[src/rtl/mem_pkg.sv]
// Shared definitions for the instruction/data memory arbiter: op encoding, FSM state, widths.
// Latency: n/a (types and pure functions only).
// Backpressure: n/a.
package mem_pkg;

  // Word-address width of the instruction memory port.
  localparam int IMEM_AWIDTH = 11;

  // Memory op encoding.
  localparam logic [2:0] OP_NOP  = 3'd0;
  localparam logic [2:0] OP_LB   = 3'd1;
  localparam logic [2:0] OP_LH   = 3'd2;
  localparam logic [2:0] OP_LW   = 3'd3;
  localparam logic [2:0] OP_SB   = 3'd4;
  localparam logic [2:0] OP_SH   = 3'd5;
  localparam logic [2:0] OP_SW   = 3'd6;
  localparam logic [2:0] OP_RSVD = 3'd7;

  // Response-owner FSM state.
  typedef logic [1:0] state_t;
  localparam state_t ST_IDLE    = 2'd0;
  localparam state_t ST_RESP_IF = 2'd1;
  localparam state_t ST_RESP_LS = 2'd2;

  // A load/store op that actually touches memory (NOP and the reserved code do not).
  function automatic logic op_is_valid(input logic [2:0] op);
    return (op != OP_NOP) && (op != OP_RSVD);
  endfunction

  function automatic logic op_is_store(input logic [2:0] op);
    return (op == OP_SB) || (op == OP_SH) || (op == OP_SW);
  endfunction

endpackage

[src/rtl/mem_prio_sel.sv]
// Two-way priority select: load/store beats fetch unless the fetch starvation override is set.
// Latency: purely combinational, zero cycles.
// Backpressure: the losing requester simply sees no win and must hold its request.
// Ports: i_if_vld / i_ls_vld - qualified requests; i_force_if - starvation override;
//        o_if_win / o_ls_win - one-hot-or-zero winner.
module mem_prio_sel (
  input  logic i_if_vld,
  input  logic i_ls_vld,
  input  logic i_force_if,
  output logic o_if_win,
  output logic o_ls_win
);

  // The override only matters when fetch is actually asking; otherwise ls still wins.
  assign o_if_win = i_if_vld & (~i_ls_vld | i_force_if);
  assign o_ls_win = i_ls_vld & ~(i_if_vld & i_force_if);

endmodule

[src/rtl/mem_arbiter.sv]
// Arbitrates fetch and load/store onto one memory port, with a starvation guard for fetch.
// Latency: grant combinational in the request cycle; response exactly 1 cycle after issue.
// Backpressure: a requester without grant holds its request; no grant -> memory stalled.
// Ports: clk/nrst; if_req/if_addr -> if_gnt, if_rvalid/if_rdata;
//        ls_req/ls_op/ls_addr/ls_wdata -> ls_gnt, ls_rvalid/ls_rdata;
//        mem_stall/mem_op/mem_addr/mem_wdata to memory, mem_rdata back.
module mem_arbiter
  import mem_pkg::*;
#(
  parameter int ADDR_Width = IMEM_AWIDTH,
  parameter int STARVE_MAX = 3
) (
  input  logic                  clk,
  input  logic                  nrst,
  input  logic                  if_req,
  input  logic [ADDR_Width-1:0] if_addr,
  output logic                  if_gnt,
  output logic                  if_rvalid,
  output logic [31:0]           if_rdata,
  input  logic                  ls_req,
  input  logic [2:0]            ls_op,
  input  logic [ADDR_Width-1:0] ls_addr,
  input  logic [31:0]           ls_wdata,
  output logic                  ls_gnt,
  output logic                  ls_rvalid,
  output logic [31:0]           ls_rdata,
  output logic                  mem_stall,
  output logic [2:0]            mem_op,
  output logic [ADDR_Width-1:0] mem_addr,
  output logic [31:0]           mem_wdata,
  input  logic [31:0]           mem_rdata
);

  localparam int CW = (STARVE_MAX < 1) ? 1 : $clog2(STARVE_MAX + 1);

  logic          w_if_vld;
  logic          w_ls_vld;
  logic          w_force_if;
  logic          w_if_win;
  logic          w_ls_win;
  logic [CW-1:0] r_starve_cnt;
  state_t        r_state;
  state_t        w_state_nxt;
  logic          r_ls_store;

  // Requests are masked while reset is held so nothing is issued during reset.
  assign w_if_vld   = nrst & if_req;
  assign w_ls_vld   = nrst & ls_req & op_is_valid(ls_op);
  assign w_force_if = (r_starve_cnt == CW'(STARVE_MAX));

  mem_prio_sel u_prio_sel (
    .i_if_vld   (w_if_vld),
    .i_ls_vld   (w_ls_vld),
    .i_force_if (w_force_if),
    .o_if_win   (w_if_win),
    .o_ls_win   (w_ls_win)
  );

  assign if_gnt = w_if_win;
  assign ls_gnt = w_ls_win;

  // Memory command mux; idle cycles stall memory so its rdata is held.
  always_comb begin
    mem_stall = 1'b1;
    mem_op    = OP_NOP;
    mem_addr  = '0;
    mem_wdata = '0;
    if (w_if_win) begin
      mem_stall = 1'b0;
      mem_op    = OP_LW;
      mem_addr  = if_addr;
    end else if (w_ls_win) begin
      mem_stall = 1'b0;
      mem_op    = ls_op;
      mem_addr  = ls_addr;
      mem_wdata = ls_wdata;
    end
  end

  // Counts consecutive cycles where fetch asked but load/store took the port.
  always_ff @(posedge clk or negedge nrst) begin
    if (!nrst) begin
      r_starve_cnt <= '0;
    end else if (!if_req || w_if_win) begin
      r_starve_cnt <= '0;
    end else if (w_ls_win && (r_starve_cnt != CW'(STARVE_MAX))) begin
      r_starve_cnt <= r_starve_cnt + 1'b1;
    end
  end

  // Response owner is simply whoever was granted last cycle.
  always_comb begin
    w_state_nxt = ST_IDLE;
    if (w_if_win)      w_state_nxt = ST_RESP_IF;
    else if (w_ls_win) w_state_nxt = ST_RESP_LS;
  end

  always_ff @(posedge clk or negedge nrst) begin
    if (!nrst) begin
      r_state    <= ST_IDLE;
      r_ls_store <= 1'b0;
    end else begin
      r_state <= w_state_nxt;
      if (w_ls_win) r_ls_store <= op_is_store(ls_op);
    end
  end

  assign if_rvalid = (r_state == ST_RESP_IF);
  assign ls_rvalid = (r_state == ST_RESP_LS);
  assign if_rdata  = if_rvalid ? mem_rdata : 32'd0;
  // A store response is only a completion ack; its data bus stays zero.
  assign ls_rdata  = (ls_rvalid && !r_ls_store) ? mem_rdata : 32'd0;

endmodule

[config.mk]
export PLATFORM = asap7
export DESIGN_NAME = mem_arbiter
export DESIGN_NICKNAME = d
export VERILOG_FILES = /design/src/rtl/mem_pkg.sv /design/src/rtl/mem_prio_sel.sv /design/src/rtl/mem_arbiter.sv
export SDC_FILE = /design/constraint.sdc
export NUM_CORES = 1
export LEC_CHECK = 0
export BUFFER_PORTS_ARGS = -buffer_cell BUFx2_ASAP7_75t_R
export CAP_MARGIN = 20
export CORE_MARGIN = 1.5
export CORE_UTILIZATION = 34
export CORNER = BC
export DETAILED_ROUTE_END_ITERATION = 6
export PLACE_DENSITY = 0.95
export SETUP_SLACK_MARGIN = 40.0
export SLEW_MARGIN = 20
export SYNTH_ARGS = -nofsm -noshare
export SYNTH_HDL_FRONTEND = slang
export SYNTH_HIERARCHICAL = 1
export SYNTH_MINIMUM_KEEP_SIZE = 0
export SYNTH_SLANG_ARGS = --single-unit
[constraint.sdc]
# times in ps, capacitances in fF
create_clock -name clk -period 340 [get_ports clk]
set_input_delay 34 -clock clk [delete_from_list [all_inputs] [get_ports clk]]
set_output_delay 34 -clock clk [all_outputs]
set_load 2 [all_outputs]
; Yosys cells after proc, flatten, opt, wreduce, memory -nomap -nowiden
; Index checks and enable logic that the tools add are counted.
[totals]
regBits = 5
in_bits = 93
out_inout_bits = 115
word_cells = 45
[op_classes]
add_sub_neg = 1
eq_ne = 8
n_mux = 14
bitwise_logic = 9
reduce_logical = 10
[op_table]
columns = cell, count
row1 = $mux W32, 4
row2 = $mux W11, 2
row3 = $eq A3 B3 Y1 const B, 3
row4 = $mux W2, 4
row5 = $and A1 B1 Y1, 6
row6 = $mux W3, 2
row7 = $eq A2 B2 Y1 const B, 2
row8 = $logic_and A1 B1 Y1, 3
row9 = $logic_or A1 B1 Y1, 3
row10 = $ne A3 B3 Y1 const B, 1
row11 = $reduce_bool A3 Y1, 1
row12 = $add A2 B1 Y2 const B, 1
row13 = $eq A2 B1 Y1 const B, 1
row14 = $logic_not A1 Y1, 2
row15 = $mux W1, 2
row16 = $ne A2 B2 Y1 const B, 1
row17 = $not A1 Y1, 2
row18 = $reduce_bool A2 Y1, 1
row19 = $or A1 B1 Y1, 1

; Depth between registers and ports, before layout
; Gate-level depths: netlist of the first run.
[depth]
word_depth = 8
mapped_depth = 9
mapped_depth_nobuf = 8

; Hierarchy
; The synthesis of the first run kept the hierarchy.
[by_module_without_submodules]
columns = mod, n_inst, cells_each, area_per_inst_um2, seq_area_each_um2
row1 = mem_arbiter, 1, 160, 16.665, 1.895
row2 = mem_prio_sel, 1, 3, 0.277, 0.000

; Worst setup path before layout of the first run
; OpenSTA, ideal clock, no wires.
[synth_path]
path_type = input port to output port
startpoint = input ls_op[2]
endpoint = output mem_addr[1]
arrival_time_ps = 177.7
t_required_ps = 306.0
setup_slack_ps = 128.3
cell_stages = 9
n_path_buf = 1
path_cell_list = OR3x1 > OA21x2 > AND3x1 > INVx2 > OA21x2 > INVx2 > AND2x4 > BUFx6f > AO22x2
[synth_via]
elab_chain_len = 7
word_cells_on_any_way = 10
classes_between = eq/ne: 1 / mux: 2 / bitwise: 5 / reduce/logical: 2
[synth_lines]
columns = element, line
row1 = from (decl), mem_arbiter.sv:21  ; input logic [2:0] ls_op,
row2 = $ne A3 B3 Y1 or $reduce_bool A3 Y1 (tied branches), mem_pkg.sv:27  ; return (op != OP_NOP) && (op != OP_RSVD);
row3 = $logic_and A1 B1 Y1 (*), mem_pkg.sv:27
row4 = $and A1 B1 Y1 (*), mem_arbiter.sv:48  ; assign w_ls_vld = nrst & ls_req & op_is_valid(ls_op);
row5 = net w_ls_vld, mem_arbiter.sv:37  ; logic w_ls_vld;
row6 = $not A1 Y1 (*), mem_prio_sel.sv:15  ; assign o_if_win = i_if_vld & (~i_ls_vld | i_force_if);
row7 = $or A1 B1 Y1 (*), mem_prio_sel.sv:15
row8 = $and A1 B1 Y1 (*), mem_prio_sel.sv:15
row9 = net if_gnt, mem_arbiter.sv:17  ; output logic if_gnt,
row10 = $mux W11 (*), mem_arbiter.sv:68  ; if (w_if_win) begin
row11 = to (decl), mem_arbiter.sv:29  ; output logic [ADDR_Width-1:0] mem_addr,
; Mark *: on every way through the listed nets, which the timed path passes. The rest lies on a longest branch.

; Worst setup path after layout of the first run
[layout_path]
startpoint = input ls_op[2]
endpoint = output mem_wdata[26]
[layout_via]
elab_chain_len = 7
word_cells_on_any_way = 10
classes_between = eq/ne: 1 / mux: 2 / bitwise: 5 / reduce/logical: 2
[layout_lines]
columns = element, line
row1 = $ne A3 B3 Y1 or $reduce_bool A3 Y1 (tied branches), mem_pkg.sv:27
row2 = $logic_and A1 B1 Y1 (*), mem_pkg.sv:27
row3 = $and A1 B1 Y1 (*), mem_arbiter.sv:48
row4 = net w_ls_vld, mem_arbiter.sv:37
row5 = $not A1 Y1, mem_prio_sel.sv:15
row6 = $or A1 B1 Y1, mem_prio_sel.sv:15
row7 = $and A1 B1 Y1, mem_prio_sel.sv:15
row8 = $mux W32 (*), mem_arbiter.sv:68
row9 = to (decl), mem_arbiter.sv:30  ; output logic [31:0] mem_wdata,
; Marked as above.

==> flow_summary.yaml, run 1 <==
timing:
  rsz0062_at_grt: "no"
  min_period_ps: 277
  fmax_ghz: 3.61
  hold_viol_final: 0
  period_share_pct: 81.5
  setup-tns-final_ps: 0
  slew_viol_final: 0
  fin_hold_ws_ps: 3.29
  tightest_slew_ps: 157
  timing.slew.headroom_pct: 51.0
  setup_violations: 0
  fin_skew_ps: 0.544
logic_synthesis:
  synth_comb_area_leader: "simple AND/OR/NAND/NOR gates"
  syn-cell-area_um2: 16.9
  synth-xor-area-share_pct: 0
  synth_fa_ha_area_share_pct: 0
  seq_area_frac_synth_pct: 11.2
  synthSimpleGateAreaFrac_pct: 62.4
  synth_compound_area_share_pct: 13.4
  synth-seq-cells: 5
  synth.distinct_cells: 21
  ys_warn_count: 33
  syn_area_per_cell_um2: 0.104
  syn_inst: 163
route:
  vias_per_cell: 5.89
  drtIter0Drc: 32
  drc_errors: 0
  ant_nets: 0
  dr_total_vias: 2426
  drt_pass1_iterations: 3
  post_drt_wl_per_cell_um: 2.03
  drt-total-wl_um: 836
cts:
  cts_tree: "done"
  htree_levels: 1
  numCtsBuffers: 3
  post-cts-setup-buffers: 0
  cts_root_buffer: "BUFx2"
  cts_resized: 0
  clock_sinks: 5
  clk_path_buf_depth: 2
  clk_pin_slew_ps: 9
  cts_hold_buf: 0
  clock_latency_ps: 26
finish:
  diodes: 0
  final_cell_mix: "BUFx2, AND3x1, AND2x2"
  nets: 456
  drive_gt1_share_pct: 73.2
  area_growth_pct: 91.6
  layout.cells.non_filler: 412
  postLayoutCoreUtil_pct: 68.5
  final_common_cell: "BUFx2"
global_routing:
  grt_pass1_vias: 2275
  grt_start_max_net_pins: 38
  top_usage_layer: "M2"
  grt.overflow.total: 0
  grt_pass1_wl_um: 1200
  gr-usage-m4_pct: 10.2
  grtUsagem2_pct: 17.3
  grt_use_m3_pct: 14.7
  grt_usage_pct: 9.31
pwr:
  peakVddDrop_mv: 0.992
  power.leakage_nw: 22.0
  power_w: 0.000152
  power_density_mw_per_mm2: 4670
setup_path:
  rr_worst_depth: 4
  worstPathMaxFanout: 22
  critPathArrivalTime_ps: 243
  crit_path_end_kind: "output port"
  cp-start-kind: "input port"
  required_ps: 306
  worstSetupPathType: "in2out"
job:
  cap_viol_max_count: 0
floorplan:
  die_h_um: 10.1
  ios: 208
  core_um2: 47.4
  die_width_um: 10.1
  rows: 25
  dieArea_um2: 101
  initial_core_util_pct: 35.8
placed_design:
  numPlacedInstances: 408
  dp_hpwl_um: 748
  io_buffers: 207
  gp_congestion: 0.602
status:
  outcome: "complete, no violations"
min_path:
  hold_class: "in2async"
## registers in the layout (all words and copies together), names as in the netlist
name,count
r_ls_store,1
r_starve_cnt,2
r_state,2
## cell type report
cell class | instances | area (um^2)
sequential | 5 | 1.90
clock buffer | 4 | 0.292
timing repair buffer | 210 | 15.4
tap | 50 | 1.46
tie | 5 | 0.219
multi-input combinational | 130 | 12.8
fill | 260 | 14.9
inverter | 8 | 0.394
## logic make-up after synthesis
kind of cell,count (synthesis)
and+or+nand+nor,112
buffers and inverters,27
AOI/OAI and AO/OA,18
DFF,5
other,1
## stage by stage
stage | area (um^2) | setup WS, ps
after CTS | 32.5 | 65.1
final | 32.5 | 63.0
after floorplan | 17.1 | 128
after detailed placement | 32.2 | 65.3
after global placement | 32.2 | 67.5
after global routing | 32.5 | 55.3
## cell usage after synthesis
cell type / n / share of area (%)
INVx1: 5 / 1.3
NAND2x1: 2 / 1.0
OR3x1: 2 / 1.0
AND4x1: 1 / 0.60
BUFx2: 13 / 5.6
AND3x1: 68 / 35
BUFx6f: 5 / 4.3
OA21x2: 2 / 1.2
AND2x2: 25 / 13
AND3x4: 1 / 1.2
AO22x2: 9 / 7.7
DFFASRHQNx1: 5 / 11
INVx2: 3 / 1.0
NOR2x1: 2 / 1.0
AND2x4: 11 / 9.5
OAI21x1: 1 / 0.69
AOI21x1: 1 / 0.69
TIEHIx1: 1 / 0.26
BUFx3: 1 / 0.52
AO21x1: 3 / 1.5
AO22x1: 2 / 1.5
## metal layers
layer	routed length [um]	vias up
M4	203	64
M6	0	0
M5	68	0
M2	279	1162
M7	0	-
M3	285	245
M1	-	955
## where the power goes
group / leakage [nW] / total (W) / internal [W] / switching [W]
registers: 0.530 / 0.0000181 / 0.0000167 / 0.00000141
clock network: 0.174 / 0.0000245 / 0.0000154 / 0.00000907
logic: 21.3 / 0.000109 / 0.0000578 / 0.0000513
total: 22.0 / 0.000152 / 0.0000899 / 0.0000617
## critical path, stage by stage
cell and delay [ps]:
BUFx2 14, OR3x1 13, OA21x2 15, AND3x1 20, INVx2 7, OA21x2 32, INVx2 35, BUFx3 31
AND3x1 22, BUFx2 16
## worst paths after layout
check                      slack [ps]             from         endpoint
max                                63         ls_op[2]    mem_wdata[26]
min in group clk                   20           if_req  r_starve_cnt[1]
min reg2reg                        51       r_ls_store       r_ls_store
min                                 3             nrst       r_ls_store
max in group asynchronous         326             nrst  r_starve_cnt[0]
max reg2reg                       157  r_starve_cnt[0]  r_starve_cnt[0]
Power figures use the tool's default switching activity.
==> run 2: changes to the inputs <==
- ABC_AREA: unset -> 1
- clock period: 340 -> 270 ps (I/O delays scaled with it)
==> flow_summary.yaml, run 2 <==
logic_synthesis:
  async_flop_share_pct: 100
  yosys.area.top_type: "AND3x1"
  synth.most_common_cell: "AND3x1"
  syn-cell-area_um2: 19.7
  syn_area_per_cell_um2: 0.0985
  ys_warn_count: 33
  synth-seq-cells: 5
  ys_top_cells_by_area: "AND3x1, AND4x1, DFFASRHQNx1"
  synth_flop_cell: "DFFASRHQNx1"
  syn_inst: 200
  synth_commonest_cells: "AND3x1, AND4x1, INVx1, NAND2x1, OAI21x1"
  synth_top_area_share_pct: 28.4
  seq_area_frac_synth_pct: 9.62
  synth.distinct_cells: 22
timing:
  tightest_slew_ps: 95.2
  min_period_ps: 229
  setup_violations: 0
  fmax_ghz: 4.36
  slew_viol_final: 0
  hold_viol_final: 0
  fin_skew_ps: 0.988
  timing.slew.headroom_pct: 70.2
  rsz0062_at_grt: "yes"
  setup-tns-final_ps: 0
  period_share_pct: 84.9
route:
  vias_per_cell: 6.16
  post_drt_wl_per_cell_um: 2.07
  drt_pass1_iterations: 4
  drtIter0Drc: 162
  ant_nets: 0
  drc_errors: 0
  top_layer_used: "M5"
  drt-total-wl_um: 950
  m3_length_um: 367
  m4_length_um: 189
  dr_total_vias: 2834
  drt-m2-wl_um: 314
finish:
  postLayoutCoreUtil_pct: 64.9
  final_cell_mix: "BUFx2, AND3x1, AND4x1"
  nets: 500
  final_common_cell: "BUFx2"
  diodes: 0
  area_growth_pct: 81.5
  layout.cells.non_filler: 460
  drive_gt1_share_pct: 58.4
  reg_top3: "r_starve_cnt x2, r_state x2, r_ls_store x1"
placed_design:
  io_buffers: 207
  numPlacedInstances: 445
  gp_congestion: 0.565
  dp_hpwl_um: 815
pwr:
  power_w: 0.000207
  peakVddDrop_mv: 1.57
  power_density_mw_per_mm2: 5800
  power.leakage_nw: 23.4
global_routing:
  grt_pass1_vias: 2646
  grt_pass1_wl_um: 1360
  grt.overflow.total: 0
  grt_usage_pct: 9.37
  grt_start_max_net_pins: 36
cts:
  htree_levels: 1
  clock_latency_ps: 26
  cts_tree: "done"
  numCtsBuffers: 3
  clk_pin_slew_ps: 8
  cts_root_buffer: "BUFx2"
  clock_sinks: 5
  clk_path_buf_depth: 2
floorplan:
  die_width_um: 10.6
  dieArea_um2: 113
  die_h_um: 10.6
  initial_core_util_pct: 35.7
  ios: 208
  core_um2: 55.1
  rows: 27
setup_path:
  critPathArrivalTime_ps: 202
  path_common_cell: "BUFx6f"
  critPathSlowestCell: "DFFASRHQNx1"
  crit_path_end_kind: "output port"
  worstSetupPathType: "reg2out"
  slowest_delay_ps: 48
  cp_cell_sequence: "NOR2x1 > INVx2 > AOI21x1 > BUFx6f > BUFx6f > NOR2x2 > AO21x1 > INVx1 > BUFx2"
  cp-start-kind: "flop"
  required_ps: 243
  worstPathMaxFanout: 15
status:
  outcome: "complete, no violations"
job:
  cap_viol_max_count: 0
min_path:
  hold_class: "in2async"
-- run 2: cell types whose count changed after synthesis, sizes merged, moves of 4 or more --
| cell | before | now |
|---|---|---|
| INV | 8 | 27 |
| AO22 | 11 | 0 |
| NOR2 | 2 | 8 |
| AOI21 | 1 | 5 |
| AND4 | 1 | 32 |
| OAI21 | 1 | 13 |
| AND3 | 69 | 64 |
| AND2 | 36 | 2 |
| NAND2 | 2 | 16 |
| BUF | 19 | 25 |
-- run 2: final timing paths --
path	slack, ps	start	depth (start not counted)	end
min reg2reg	53	r_starve_cnt[1]	2	r_starve_cnt[1]
max reg2reg	98	r_starve_cnt[0]	7	r_ls_store
max	41	r_starve_cnt[0]	9	mem_op[0]
min in group clk	16	ls_op[2]	3	r_ls_store
min	10	nrst	2	r_starve_cnt[1]
max in group asynchronous	249	nrst	2	r_state[1]
-- run 2: cell families after synthesis --
kind of cell	count (synthesis)	synth area share, %
other	1	0.222
and+or+nand+nor	122	57.1
AOI/OAI and AO/OA	20	11.5
buffers and inverters	52	21.5
DFF	5	9.62
-- run 2: critical path, delay by kind of cell (launching register included) --
family                 cells  cell delay [ps]
buffers and inverters      5               66
AO/OA/AOI/OAI              2               28
flip-flops                 1               48
AND/OR/NAND/NOR            2               31
-- run 2: per-stage QoR --
stage | setup WS [ps] | hold slack (ps) | area (um^2)
2_1_floorplan | 83.5 | 10.1 | 19.9
5_1_grt | 34.1 | 9.33 | 35.8
3_5_place_dp | 45.4 | 32.4 | 34.2
6_report | 40.8 | 9.90 | 35.8
3_3_place_gp | 48.5 | 32.5 | 34.2
4_1_cts | 39.9 | 9.02 | 35.4
-- run 2: cell type report --
class                      instances  area [um^2]
inverter                          27         1.41
fill                             325         19.4
multi-input combinational        142         13.5
tap                               54         1.57
clock buffer                       4        0.292
tie                                5        0.219
sequential                         5         1.90
timing repair buffer             223         16.8
-- run 2: routing by layer --
layer	vias to the layer above	track usage (%)
M1	1101	-
M2	1353	18.1
M3	308	15.8
M4	72	7.72
M5	0	5.00
M6	0	0
M7	-	0
-- run 2: what timing repair did --
item,4_1_cts,5_1_grt
pin swaps,4,2
setup buffers,6,4
hold endpoints to repair,5,0
hold buffers,1,0
setup endpoints to repair,40,14
gates resized for setup,3,0
-- run 2: power breakdown --
group	switching, W	leakage, nW	internal (W)	total (W)
sequential	0.00000684	0.538	0.0000217	0.0000286
combinational	0.0000779	22.6	0.0000705	0.000148
clock	0.0000109	0.174	0.0000194	0.0000302
==> run 3: changes to the inputs <==
- CORE_UTILIZATION: 34 -> 31
- PLACE_DENSITY: 0.95 -> 0.92
- clock period: 270 -> 210 ps (I/O delays scaled with it)
==> flow_summary.yaml, run 3 (synthesis gave the netlist of run 2 again) <==
floorplan:
  die_width_um: 11.0
  rows: 29
  core_um2: 62.2
  initial_core_util_pct: 31.7
  dieArea_um2: 120
  die_h_um: 11.0
  ios: 208
timing:
  tightest_slew_ps: 41.9
  fin_skew_ps: 1.49
  min_period_ps: 212
  slew_viol_final: 0
  setup_violations: 14
  timing.slew.headroom_pct: 86.9
  rsz0062_at_grt: "yes"
  fmax_ghz: 4.72
  period_share_pct: 101
  fin_ws_ps: -1.98
  hold_viol_final: 0
global_routing:
  grt_pass1_vias: 2910
  grt.overflow.total: 0
  grt_pass1_wl_um: 1500
  grt_usage_pct: 9.55
  grt_start_max_net_pins: 34
route:
  drt-total-wl_um: 1100
  vias_per_cell: 6.24
  drc_errors: 0
  drtIter0Drc: 70
  post_drt_wl_per_cell_um: 2.23
  ant_nets: 0
  dr_total_vias: 3075
  drt_pass1_iterations: 4
status:
  violations: "negative setup slack"
  outcome: "finished, violations left"
cts:
  clk_pin_slew_ps: 9
  clock_sinks: 5
  htree_levels: 1
  cts_tree: "done"
  clk_path_buf_depth: 2
  numCtsBuffers: 3
  clock_latency_ps: 27
  cts_root_buffer: "BUFx2"
setup_path:
  worstSetupPathType: "reg2out"
  r2r_slack_ps: 35
  critPathArrivalTime_ps: 191
  rr_worst_depth: 9
  r2r-start: "r_starve_cnt[0]"
  worstPathMaxFanout: 9
  crit_path_end_kind: "output port"
  reg2reg_to: "r_state[1]"
  required_ps: 189
  cp-start-kind: "flop"
finish:
  postLayoutCoreUtil_pct: 67.4
  fillers: 327
  diodes: 0
  nets: 529
  drive_gt1_share_pct: 61.4
  reg_top3: "r_starve_cnt x2, r_state x2, r_ls_store x1"
  final_cell_mix: "BUFx2, BUFx3, AND3x1"
  final_common_cell: "BUFx2"
  area_growth_pct: 113
placed_design:
  gp_congestion: 0.587
  dp_hpwl_um: 815
  io_buffers: 207
  pre_cts_ws_ps: 10.1
pwr:
  peakVddDrop_mv: 1.77
  power_density_mw_per_mm2: 7650
  power.leakage_nw: 31.9
job:
  cap_viol_max_count: 0
min_path:
  hold_class: "in2async"
-- run 3: metrics by stage --
step	TNS, ps	instance area (um^2)	std cells	hold slack, ps	total power [W]
CTS	0	38.6	479	3.26	0.000293
detailed placement	0	34.8	454	26.4	0.000224
floorplan	0	19.9	204	4.10	0.000149
finish	-9.05	41.9	493	3.55	0.000320
global placement	0	34.8	454	26.1	0.000222
global route	-202	41.9	493	3.52	0.000330
-- run 3: how the worst max path moves through the flow --
stage	start	endpoint	slack (ps)	cells after the start
final	r_starve_cnt[0]	mem_wdata[31]	-2	8
after global routing	r_starve_cnt[0]	mem_wdata[31]	-8	8
after CTS	r_starve_cnt[1]	mem_wdata[7]	0.8	8
after detailed placement	r_starve_cnt[0]	mem_op[1]	10	8
after global placement	r_starve_cnt[0]	mem_op[0]	15	8
after floorplan	r_starve_cnt[0]	mem_addr[0]	30	8
-- run 3: area by class of cell --
type,count,area [um^2],area share (%)
sequential,5,1.90,4.53
tie,5,0.219,0.522
timing repair buffer,244,21.8,52.1
inverter,27,1.53,3.66
multi-input combinational,143,13.7,32.7
clock buffer,4,0.292,0.696
tap,58,1.69,4.04
timing repair inverter,7,0.758,1.81
-- run 3: report_power, final --
group	internal, W	leakage [nW]	total, W	switching, W
clock	0.0000249	0.174	0.0000400	0.0000150
combinational	0.000127	31.2	0.000250	0.000123
sequential	0.0000279	0.538	0.0000302	0.00000232
-- run 3: worst max-delay path, stage by stage, from the launching register on --
cell and delay (ps):
DFFASRHQNx1 43, NOR2x1 19, INVx2 8, AOI21x1 12, BUFx6f 19, INVx11 8
BUFx6f 16, AND3x1 19, BUFx2 16
-- run 3: metal layers --
metal  vias up  wire length [um]  global-route usage (%)
M4          84               186                    7.39
M7           -                 0                       0
M6           0                 0                       0
M3         326               485                    17.5
M1        1160                 -                       -
M2        1505               351                    17.4
M5           0                78                    4.75
-- run 3: timing repair --
action	in CTS	in global routing
setup endpoints to repair	116	114
setup buffers	15	6
gates resized for setup	57	109
endpoints found under the hold margin	5	0
cloned	5	8
hold buffers	1	0
pin swaps	13	43
